$ cat config.mk
export PLATFORM = asap7
export DESIGN_NAME = controlador_display_mux
export DESIGN_NICKNAME = d
export VERILOG_FILES = /design/src/rtl/display_pkg.sv /design/src/rtl/deco_hex_7seg.sv /design/src/rtl/controlador_display_mux.sv
export SDC_FILE = /design/constraint.sdc
export NUM_CORES = 1
export LEC_CHECK = 0
export BUFFER_PORTS_ARGS = -buffer_cell BUFx2_ASAP7_75t_R
export CAP_MARGIN = 20
export CORE_MARGIN = 1
export CORE_UTILIZATION = 64
export CORNER = TC
export DETAILED_ROUTE_END_ITERATION = 7
export PLACE_DENSITY = 0.87
export SYNTH_ARGS = -nofsm -noshare
export SYNTH_HDL_FRONTEND = slang
export SYNTH_SLANG_ARGS = --single-unit
$ cat constraint.sdc
# times in ps, capacitances in fF
create_clock -name i_Clk -period 610 [get_ports i_Clk]
set_input_delay 122 -clock i_Clk [delete_from_list [all_inputs] [get_ports i_Clk]]
set_output_delay 122 -clock i_Clk [all_outputs]
set_load 1 [all_outputs]
$ cat src/rtl/display_pkg.sv
// Shared constants for the multiplexed 7-segment display controller:
// blank segment pattern, anode-off pattern and the hex glyph table.
// Segment order is {a,b,c,d,e,f,g} = bits 6..0, active-low (0 = lit).
package display_pkg;

  localparam int unsigned MAX_DIGITS = 8;

  localparam logic [6:0] SEG_OFF = 7'b1111111;

  // Wide enough for the largest legal digit count; slice to NUM_DIGITS.
  localparam logic [MAX_DIGITS-1:0] ANODES_OFF = '1;

  localparam logic [6:0] HEX_GLYPHS [16] = '{
    7'b0000001,  // 0
    7'b1001111,  // 1
    7'b0010010,  // 2
    7'b0000110,  // 3
    7'b1001100,  // 4
    7'b0100100,  // 5
    7'b0100000,  // 6
    7'b0001111,  // 7
    7'b0000000,  // 8
    7'b0000100,  // 9
    7'b0001000,  // A
    7'b1100000,  // b
    7'b0110001,  // C
    7'b1000010,  // d
    7'b0110000,  // E
    7'b0111000   // F
  };

  function automatic logic [6:0] hex_glyph(input logic [3:0] nibble);
    return HEX_GLYPHS[nibble];
  endfunction

endpackage

$ cat src/rtl/deco_hex_7seg.sv
// Combinational hex-to-7-segment decoder (active-low, {a..g} = bits 6..0).
module deco_hex_7seg
  import display_pkg::*;
(
  input  logic [3:0] i_Nibble,
  output logic [6:0] o_Segmentos
);

  // Table lookup of the glyph for the selected nibble.
  always_comb begin
    o_Segmentos = hex_glyph(i_Nibble);
  end

endmodule

$ cat src/rtl/controlador_display_mux.sv
// Time-multiplexed scan controller for a common-anode multi-digit
// 7-segment display. Accepts a new value through a valid/ready handshake
// and commits it only at frame boundaries so a frame never mixes digits.
// Optional build macro: LEADING_ZERO_BLANK_EN blanks zero digits above the
// most significant nonzero nibble (digit 0 is never blanked).
module controlador_display_mux
  import display_pkg::*;
#(
  parameter int NUM_DIGITS = 4,
  parameter int PRESCALE   = 50000
)
(
  input  logic                    i_Clk,
  input  logic                    i_Rst,
  input  logic [4*NUM_DIGITS-1:0] i_Dato,
  input  logic                    i_Valido,
  output logic                    o_Listo,
  output logic [NUM_DIGITS-1:0]   o_Anodos,
  output logic [6:0]              o_Segmentos,
  output logic                    o_Frame
);

  localparam int CNT_W = $clog2(PRESCALE);
  localparam int IDX_W = $clog2(NUM_DIGITS);
  localparam logic [CNT_W-1:0] CNT_LAST = CNT_W'(PRESCALE - 1);
  localparam logic [IDX_W-1:0] IDX_LAST = IDX_W'(NUM_DIGITS - 1);

  logic [CNT_W-1:0]        cnt;
  logic [IDX_W-1:0]        idx;
  logic                    pend;
  logic [4*NUM_DIGITS-1:0] pend_buf;
  logic [4*NUM_DIGITS-1:0] disp;

  logic                    tick;
  logic                    fb;
  logic                    accept;
  logic [3:0]              nibble;
  logic [6:0]              glyph;
  logic                    blank_cur;
  logic [6:0]              seg_next;
  logic [NUM_DIGITS-1:0]   anode_next;

  // Scan timing strobes and handshake qualifiers.
  always_comb begin
    tick    = (cnt == CNT_LAST);
    fb      = tick && (idx == IDX_LAST);
    accept  = i_Valido && !pend;
    o_Listo = !pend;
    o_Frame = fb;
  end

  // Prescaler: one tick every PRESCALE cycles.
  always_ff @(posedge i_Clk or posedge i_Rst) begin
    if (i_Rst) begin
      cnt <= '0;
    end else if (tick) begin
      cnt <= '0;
    end else begin
      cnt <= cnt + 1'b1;
    end
  end

  // Digit index advances on each tick and wraps after the last digit.
  always_ff @(posedge i_Clk or posedge i_Rst) begin
    if (i_Rst) begin
      idx <= '0;
    end else if (tick) begin
      idx <= (idx == IDX_LAST) ? '0 : idx + 1'b1;
    end
  end

  // Pending buffer and display register. A commit only happens with
  // pend=1, and accept only with pend=0, so an accept coinciding with a
  // frame boundary waits for the following boundary.
  always_ff @(posedge i_Clk or posedge i_Rst) begin
    if (i_Rst) begin
      pend     <= 1'b0;
      pend_buf <= '0;
      disp     <= '0;
    end else begin
      if (fb && pend) begin
        disp <= pend_buf;
        pend <= 1'b0;
      end
      if (accept) begin
        pend_buf <= i_Dato;
        pend     <= 1'b1;
      end
    end
  end

  // Select the nibble and anode pattern for the current digit.
  always_comb begin
    nibble     = '0;
    anode_next = '1;
    for (int unsigned k = 0; k < NUM_DIGITS; k++) begin
      if (idx == IDX_W'(k)) begin
        nibble        = disp[4*k +: 4];
        anode_next[k] = 1'b0;
      end
    end
  end

  deco_hex_7seg u_deco (
    .i_Nibble    (nibble),
    .o_Segmentos (glyph)
  );

`ifdef LEADING_ZERO_BLANK_EN
  logic [NUM_DIGITS-1:0] blank_mask;

  // A digit above 0 is blank when it and every digit above it are zero.
  always_comb begin
    blank_mask = '0;
    blank_cur  = 1'b0;
    for (int unsigned k = 1; k < NUM_DIGITS; k++) begin
      blank_mask[k] = ((disp >> (4*k)) == '0);
    end
    for (int unsigned k = 0; k < NUM_DIGITS; k++) begin
      if (idx == IDX_W'(k)) begin
        blank_cur = blank_mask[k];
      end
    end
  end
`else
  // Every digit shows its glyph, leading zeros included.
  always_comb begin
    blank_cur = 1'b0;
  end
`endif

  // Blanked digits keep scanning their anode; only segments go dark.
  always_comb begin
    seg_next = blank_cur ? SEG_OFF : glyph;
  end

  // Registered anode/segment outputs change together on one edge.
  always_ff @(posedge i_Clk or posedge i_Rst) begin
    if (i_Rst) begin
      o_Anodos    <= ANODES_OFF[NUM_DIGITS-1:0];
      o_Segmentos <= SEG_OFF;
    end else begin
      o_Anodos    <= anode_next;
      o_Segmentos <= seg_next;
    end
  end

endmodule

==> results of run 1 <==
==> routing by layer <==
metal / up-vias / global-route usage
M4: 19 / 0.0307
M3: 140 / 0.140
M5: 0 / 0.0315
M6: 0 / 0
M7: - / 0
M1: 1035 / -
M2: 1406 / 0.171
==> cells by family (layout without fill, tap and decap cells) <==
group                    count (synthesis)  count (layout)
other                                    1              62
flip-flops                              62              62
buffers and inverters                   40              75
XOR/XNOR                                11              11
AND/OR/NAND/NOR                         99              99
adder cells (fa/ha/maj)                  1               1
AO/OA/AOI/OAI                           61              61
==> synthesized netlist by cell type (all sizes together) <==
master / count / share of area
MAJ: 1 / 0.0030
AOI21: 17 / 0.045
NAND2: 28 / 0.055
OA211: 5 / 0.013
BUF: 14 / 0.030
OAI21: 6 / 0.016
AND2: 24 / 0.047
OA21: 19 / 0.044
OA221: 1 / 0.0053
OR4: 8 / 0.019
OR2: 8 / 0.016
INV: 26 / 0.026
NOR2: 5 / 0.0099
NOR3: 1 / 0.0066
AO21: 8 / 0.016
AO211: 3 / 0.016
XNOR2: 6 / 0.022
TIEHI: 1 / 0.00099
AND3: 8 / 0.016
XOR2: 5 / 0.018
DFFASRHQN: 62 / 0.53
OR3: 7 / 0.014
AND4: 8 / 0.018
AOI211: 2 / 0.0079
OR5: 2 / 0.0053
==> per-stage QoR <==
stage,cells,setup WS (ps),instance area (um^2),utilization
floorplan,336,233,46.9,-
global placement,415,243,49.8,0.744
detailed placement,415,241,49.8,0.744
CTS,431,170,51.1,0.764
global route,431,155,51.1,0.764
finish,431,169,51.1,0.764
==> registers in the layout, indices dropped and copies added (netlist names) <==
| name | cells |
|---|---|
| o_Segmentos | 7 |
| cnt | 16 |
| disp | 16 |
| idx | 2 |
| pend_buf | 16 |
| pend | 1 |
| o_Anodos | 4 |
==> critical path: cells and delay by family, from the launching register on <==
family | cells | cell delay, ps
buffers and inverters | 1 | 19
flip-flops | 1 | 80
AND/OR/NAND/NOR | 4 | 157
==> final timing paths <==
kind | startpoint | to | slack, ps | cells after the start
max | cnt[0] | o_Frame | 169 | 5
min | pend_buf[9] | disp[9] | 54 | 1
max reg2reg | idx[0] | o_Segmentos[3] | 261 | 5
min reg2reg | pend_buf[9] | disp[9] | 54 | 1
max in group asynchronous | i_Rst | idx[0] | 415 | 3
min in group asynchronous | i_Rst | pend_buf[6] | 79 | 2
==> cell type report <==
class                   instances  area (um^2)  area share
flip-flops and latches         62         23.5       0.460
clock inverters                 3        0.233     0.00456
multi-input cells             172         18.3       0.357
clock buffers                  13         1.05      0.0205
repair buffers                 33         2.43      0.0476
inverters                      26         1.15      0.0225
well taps                      60         1.75      0.0342
tie cells                      62         2.71      0.0531
==> power breakdown <==
| part | total (mW) | switching (mW) | internal [mW] | leakage, nW |
|---|---|---|---|---|
| clock | 0.0689 | 0.0419 | 0.0270 | 1.31 |
| combinational | 0.0143 | 0.00760 | 0.00667 | 26.3 |
| sequential | 0.0880 | 0.00366 | 0.0843 | 10.1 |
| total | 0.171 | 0.0532 | 0.118 | 37.6 |
==> cells in the final DEF, fill, tap and decap left out, drive strengths merged <==
cell and count:
NOR3 1, AO211 3, OA21 19, DFFASRHQN 62
NAND2 28, OA211 5, AND4 8, OR5 2
XOR2 5, INV 29, NOR2 5, TIEHI 62
AND2 24, AOI211 2, OA221 1, MAJ 1
OR3 7, XNOR2 6, OR4 8, OR2 8
AOI21 17, OAI21 6, AND3 8, AO21 8
BUF 46
==> summary.txt, run 1 <==
fillers = 325
Final HPWL DP = 459 um
compound-gate portion of the synthesized area = 0.162
main combinational cell family by area after synthesis = simple AND/OR/NAND/NOR gates
share of cells above drive strength 1 = 0.337
max cap viols = 0
Port Buffers = 31
n_diodes = 0
M2 WL = 221 um
row cnt = 30
leakage power = 37.6 nW
crit-path cells = OR4x1 -> OR3x1 -> OR4x1 -> NOR2x1 -> BUFx2
Yosys reg bits = 62
Worst Tran Pin Value = 239 ps
die area = 106 um^2
slowest CP cell = DFFASRHQNx1
Routed M4 length = 62 um
slowest stage delay, CP = 80 ps
routed wl M3 = 305 um
Max Freq = 2270 MHz
Clk Latency, worst-skew pair = 63 ps
Fin Hold WS = 54.2 ps
Max-slew headroom = 0.252
Max FO, Critical Path = 8
drt drc = 0
endpoints failing setup = 0
total CTS buffers = 9
Iter 0 DRT Violations = 62
DR pass1 iterations = 3
final period utilization = 0.723
Post-CTS Hold Fix Bufs = 0
adder-cell share of the synthesized area = 0.00296
unrepaired setup endpoints after global routing = false
initial core utilization = 0.661
Die Ht = 10.3 um
final estimated routing congestion in global placement = 0.539
routed via count = 2600
Gate Count Post-Synth = 275
XOR/XNOR Fraction of Synth Area = 0.0399
fin. max-slew vios = 0
CP Class = flop to output pin
Synth Area per Inst = 0.161 um^2
core area = 66.9 um^2
total gr overflow = 0
first-pass GRT wire length = 1060 um
Final ANT Viol Nets = 0
top routing layer in use = M5
Vias/cell = 6.03
Final Hold Fails = 0
outcome = finished clean
deepest clock path buffer count = 2
Setup TNS = 0 ps
Root Buffer Master = BUFx2
setup bufs post-CTS = 0
Clock transition at path regs = 33 ps
wire per inst = 1.41 um
YS warnings = 1
PD cells = 3350 nW/um^2
Crit path top cell by count = OR4x1
mapped cell area = 44.3 um^2
Overall Power = 171 uW
Max Clock Skew = 7.32 ps
fraction of the yosys area taken by sequential cells = 0.531
CTS tree = done
Die X = 10.3 um
largest net degree at the start of global routing = 38
NumNets Final = 385
Worst setup EP type = output pin
Top-Level Pins = 32
depth of the CTS H-tree = 3
Hold Crit Class = flop to flop
vias in the first global route = 2372
Clock Sinks = 62
Layout area overhead = 15.4%
Post-CTS Resized = 0
WL final = 606 um
GRT Util Overall = 0.0756
crit path time final = 441 ps
Required @ worst endpoint = 488 ps
Worst setup SP type = flop
Distinct cells, synth = 27
CP Data Arrival Time = 319 ps
simple-gate area share of the yosys netlist = 0.208
VDD IR max = 1.25 mV
(Power assumes the default switching activity.)
==> inputs of run 2 (changes only) <==
- CORE_UTILIZATION: 64 -> 59
- PLACE_DENSITY: 0.87 -> 0.81
- clock period: 610 -> 436 ps (I/O delays scaled with it)
==> run 2 against run 1 <==
Compared with the run above: first-iteration DRC count up 32%; global-route usage down 0.19 points; sequential share of layout area down 0.35 points; worst setup slack worse by 140 ps; clock skew down 0.39 ps; register-to-register slack worse by 170 ps; sequential power up 40%; hold slack worse by 12 ps; non-clock buffer count up 1; clock power up 63%; cell count up 0.70%; wire length up 2.3%; critical path type unchanged; critical endpoint unchanged.
==> summary.txt, run 2 (synthesis gave the netlist of run 1 again) <==
final estimated routing congestion in global placement = 0.567
Post-CTS Hold Fix Bufs = 0
crit path time final = 411 ps
Top-Level Pins = 32
CP Data Arrival Time = 324 ps
Max Freq = 2430 MHz
Required @ worst endpoint = 349 ps
slowest stage delay, CP = 83 ps
leakage power = 38.3 nW
largest net degree at the start of global routing = 39
Setup TNS = 0 ps
initial core utilization = 0.616
vias in the first global route = 2443
Core Util, Final = 0.717
Layout area overhead = 16.3%
row cnt = 31
Vias/cell = 6.10
top routing layer in use = M5
fin. max-slew vios = 0
DR pass1 iterations = 3
Worst setup SP type = flop
Worst Tran Pin Value = 194 ps
Max Clock Skew = 6.93 ps
share of cells above drive strength 1 = 0.339
total CTS buffers = 9
Clk Latency, worst-skew pair = 63 ps
n_diodes = 0
Final ANT Viol Nets = 0
Port Buffers = 31
M2 WL = 230 um
Final WS setup = 24.9 ps
Max-slew headroom = 0.395
first-pass GRT wire length = 1070 um
routed wl M3 = 302 um
commonest cells after routing, fill and taps aside = 62 x DFFASRHQNx1, 62 x TIEHIx1, 42 x BUFx2
Iter 0 DRT Violations = 82
setup bufs post-CTS = 0
unrepaired setup endpoints after global routing = false
Final Hold Fails = 0
routed via count = 2646
area of placed instances = 50.0 um^2
depth of the CTS H-tree = 3
total gr overflow = 0
WL final = 620 um
Die Ht = 10.7 um
deepest clock path buffer count = 2
Max FO, Critical Path = 8
CP Class = flop to output pin
core area = 71.9 um^2
Worst setup EP type = output pin
CTS tree = done
endpoints failing setup = 0
Crit path top cell by count = OR4x1
Final Cell Area = 51.5 um^2
crit-path cells = OR4x1 -> OR3x1 -> OR4x1 -> NOR2x1 -> BUFx2
Fin Hold WS = 42.2 ps
Post-CTS Resized = 0
pre-CTS setup slack = 95.1 ps
PD cells = 4950 nW/um^2
Final HPWL DP = 462 um
final period utilization = 0.943
Clock Sinks = 62
Root Buffer Master = BUFx2
outcome = finished clean
slowest CP cell = DFFASRHQNx1
die area = 114 um^2
drt drc = 0
GRT Util Overall = 0.0738
Die X = 10.7 um
Clock transition at path regs = 33 ps
max cap viols = 0
VDD IR max = 1.34 mV
Routed M4 length = 70 um
NumNets Final = 386
Hold Crit Class = input pin to flop
wire per inst = 1.43 um
Top Registers = cnt (16), disp (16), pend_buf (16)
[run 2: changes by cell type in the layout (fill, tap and decap cells not counted), sizes merged]
cell / delta
BUF: +2
INV: -1
[run 2: layout make-up]
type / count / area [um^2]
timing repair buffer: 34 / 2.52
sequential: 62 / 23.5
tap: 62 / 1.81
clock buffer: 14 / 1.39
fill: 379 / 20.4
tie: 62 / 2.71
inverter: 26 / 1.15
clock inverter: 2 / 0.146
multi-input combinational: 172 / 18.3
[run 2: through the flow]
step                total power [mW]  std cells
finish                         0.255        434
global route                   0.263        434
CTS                            0.256        434
detailed placement             0.147        418
global placement               0.146        418
floorplan                      0.142        336
[run 2: final timing paths]
path | to | from | slack (ps) | depth (start not counted)
worst max-delay path | o_Frame | cnt[0] | 25 | 5
worst min-delay path | pend_buf[6] | i_Dato[6] | 42 | 2
worst max register to register | disp[9] | cnt[0] | 87 | 5
worst min register to register | disp[15] | pend_buf[15] | 54 | 1
max in group asynchronous | pend_buf[1] | i_Rst | 271 | 3
min in group asynchronous | disp[13] | i_Rst | 49 | 2
[run 2: critical path: cells and delay by family, from the launching register on]
family                 cells  cell delay, ps
buffers and inverters      1              20
DFF                        1              83
and+or+nand+nor            4             158
[run 2: report_power, final]
group / switching (mW) / internal, mW / total [mW] / leakage [nW]
Combinational: 0.0107 / 0.00935 / 0.0201 / 26.5
Sequential: 0.00504 / 0.118 / 0.123 / 10.1
Clock: 0.0585 / 0.0535 / 0.112 / 1.76
Total: 0.0742 / 0.181 / 0.255 / 38.3
[run 2: per-layer routing]
| layer | GRT usage | vias to the layer above |
|---|---|---|
| M7 | 0 | - |
| M6 | 0 | 0 |
| M5 | 0.0281 | 0 |
| M4 | 0.0278 | 24 |
| M3 | 0.141 | 148 |
| M2 | 0.168 | 1438 |
| M1 | - | 1036 |
==> inputs of run 3 (changes only) <==
- ABC_AREA: default -> 1
- CORE_UTILIZATION: 59 -> 60
- PLACE_DENSITY: 0.81 -> 0.82
==> run 3 against run 2 <==
Compared with the run above: first-iteration DRC count fell by 49%; critical path depth is 1 lower; sequential power about the same; wire length is 15% higher; via count is 12% higher; final area up 15%; largest power group unchanged; hold slack got worse by 4.7 ps; fmax rose by 16%; area after synthesis increased by 17%; power increased by 1.4%.
==> summary.txt, run 3 <==
Required @ worst endpoint = 349 ps
crit path time final = 356 ps
share of flip-flops with an asynchronous set or reset = 1.00
vias in the first global route = 2914
Post-CTS Resized = 0
Clock transition at path regs = 34 ps
n_diodes = 0
routed via count = 2973
Final Hold Fails = 0
CP Data Arrival Time = 268 ps
DR pass1 iterations = 3
final estimated routing congestion in global placement = 0.570
fraction of the yosys area taken by sequential cells = 0.456
core area = 84.8 um^2
Vias/cell = 5.66
Max Clock Skew = 5.54 ps
outcome = finished clean
M2 WL = 263 um
VDD IR max = 1.54 mV
sw power = 81.1 uW
fin. max-slew vios = 0
Top Registers = cnt (16), disp (16), pend_buf (16)
Max-slew headroom = 0.423
Synth Area per Inst = 0.145 um^2
Die X = 11.3 um
final period utilization = 0.815
Seq pwr share = 0.468
first-pass GRT wire length = 1270 um
Sw Ratio = 0.314
largest net degree at the start of global routing = 40
NumNets Final = 471
Gate Count Post-Synth = 356
synth cell count leaders = 63 x NOR2x1, 62 x DFFASRHQNx1, 60 x INVx1
Clk Latency, worst-skew pair = 63 ps
Die Ht = 11.3 um
endpoints failing setup = 0
Max Freq = 2810 MHz
Top-Level Pins = 32
fillers = 465
Hold Crit Class = input pin to flop
routed wl M3 = 368 um
row cnt = 34
Worst Tran Pin Value = 185 ps
wire per inst = 1.36 um
Iter 0 DRT Violations = 42
Area contributors post-synth = DFFASRHQNx1 46%, NOR2x1 11%, NOR3x1 8.7%
Clock Sinks = 62
Post-synth top flop = DFFASRHQNx1
Final ANT Viol Nets = 0
Layout area overhead = 14.6%
leakage power = 42.0 nW
setup bufs post-CTS = 0
YS warnings = 1
share of cells above drive strength 1 = 0.199
Root Buffer Master = BUFx2
deepest clock path buffer count = 2
unrepaired setup endpoints after global routing = false
Int Pwr = 178 uW
Setup TNS = 0 ps
Routed M4 length = 62 um
Yosys reg bits = 62
Final HPWL DP = 553 um
Max FO, Critical Path = 6
CTS tree = done
die area = 127 um^2
clock power share = 0.446
Core Util, Final = 0.698
depth of the CTS H-tree = 3
GRT Util Overall = 0.0779
total CTS buffers = 9
commonest cells after routing, fill and taps aside = 63 x NOR2x1, 62 x DFFASRHQNx1, 62 x TIEHIx1
Logic pwr share = 0.086
CP Class = flop to output pin
Post-CTS Hold Fix Bufs = 0
most common cell after layout, fill and taps aside = NOR2x1
WL final = 712 um
initial core utilization = 0.609
total gr overflow = 0
PD cells = 4370 nW/um^2
area leader, netlist = DFFASRHQNx1
count leader, synth = NOR2x1
max cap viols = 0
Distinct cells, synth = 32
Synth top area share = 0.456
drt drc = 0
Port Buffers = 31
Worst setup SP type = flop
mapped cell area = 51.6 um^2
Worst setup EP type = output pin
-- run 3: changes by cell type after synthesis, sizes merged, moves of 12 or more --
cell | before | now
AO21 | 8 | 20
NOR3 | 1 | 28
INV | 26 | 66
NOR2 | 5 | 66
OA21 | 19 | 4
AND2 | 24 | 8
-- run 3: worst paths after layout --
path / startpoint / endpoint / slack (ps) / depth (start not counted)
min in group asynchronous: i_Rst / pend_buf[6] / 58 / 2
setup / recovery: cnt[8] / o_Frame / 80 / 4
max in group asynchronous: i_Rst / disp[9] / 260 / 3
setup reg to reg: idx[0] / o_Segmentos[1] / 117 / 8
hold / removal: i_Dato[10] / pend_buf[10] / 38 / 2
hold reg to reg: cnt[0] / cnt[0] / 57 / 0
-- run 3: worst max-delay path: stages, from the launching register on --
cell and delay, ps:
DFFASRHQNx1 84, NOR2x2 29, AND3x1 29, AND5x1 42, BUFx2 21
-- run 3: per-layer routing --
metal | track usage | part of all wire
M6 | 0 | 0
M7 | 0 | 0
M2 | 0.167 | 0.37
M3 | 0.160 | 0.52
M5 | 0.0271 | 0.025
M4 | 0.0287 | 0.087
-- run 3: cells by family after synthesis --
family                    share of synthesized area
AOI/OAI and AO/OA                             0.116
xor gates and xnor gates                     0.0280
buffers and inverters                        0.0848
DFF                                           0.456
other                                      0.000848
and+or+nand+nor                               0.315
-- run 3: final cells by class --
class,instances,area [um^2],share of cell area
flip-flops and latches,62,23.5,0.397
repair buffers,36,2.70,0.0456
clock buffers,12,1.24,0.0210
tie cells,62,2.71,0.0459
well taps,68,1.98,0.0335
multi-input cells,215,23.7,0.400
clock inverters,4,0.321,0.00542
inverters,66,3.02,0.0510
-- run 3: power groups by stage --
stage | Combinational (mW) | Sequential (mW) | Clock (mW)
3_5_place_dp | 0.0221 | 0.125 | 0
2_1_floorplan | 0.0178 | 0.125 | 0
3_3_place_gp | 0.0218 | 0.125 | 0
4_1_cts | 0.0222 | 0.121 | 0.117
5_1_grt | 0.0239 | 0.121 | 0.122
6_report | 0.0222 | 0.121 | 0.115
-- run 3: metrics by stage --
stage | std cells | area (um^2) | setup WS, ps | hold WS [ps] | total power, mW
CTS | 525 | 59.1 | 79.0 | 35.6 | 0.260
global placement | 509 | 57.6 | 129 | 56.0 | 0.147
floorplan | 417 | 54.3 | 93.9 | 54.9 | 0.143
detailed placement | 509 | 57.6 | 124 | 56.6 | 0.147
global route | 525 | 59.1 | 68.8 | 31.4 | 0.267
finish | 525 | 59.1 | 80.4 | 37.5 | 0.259
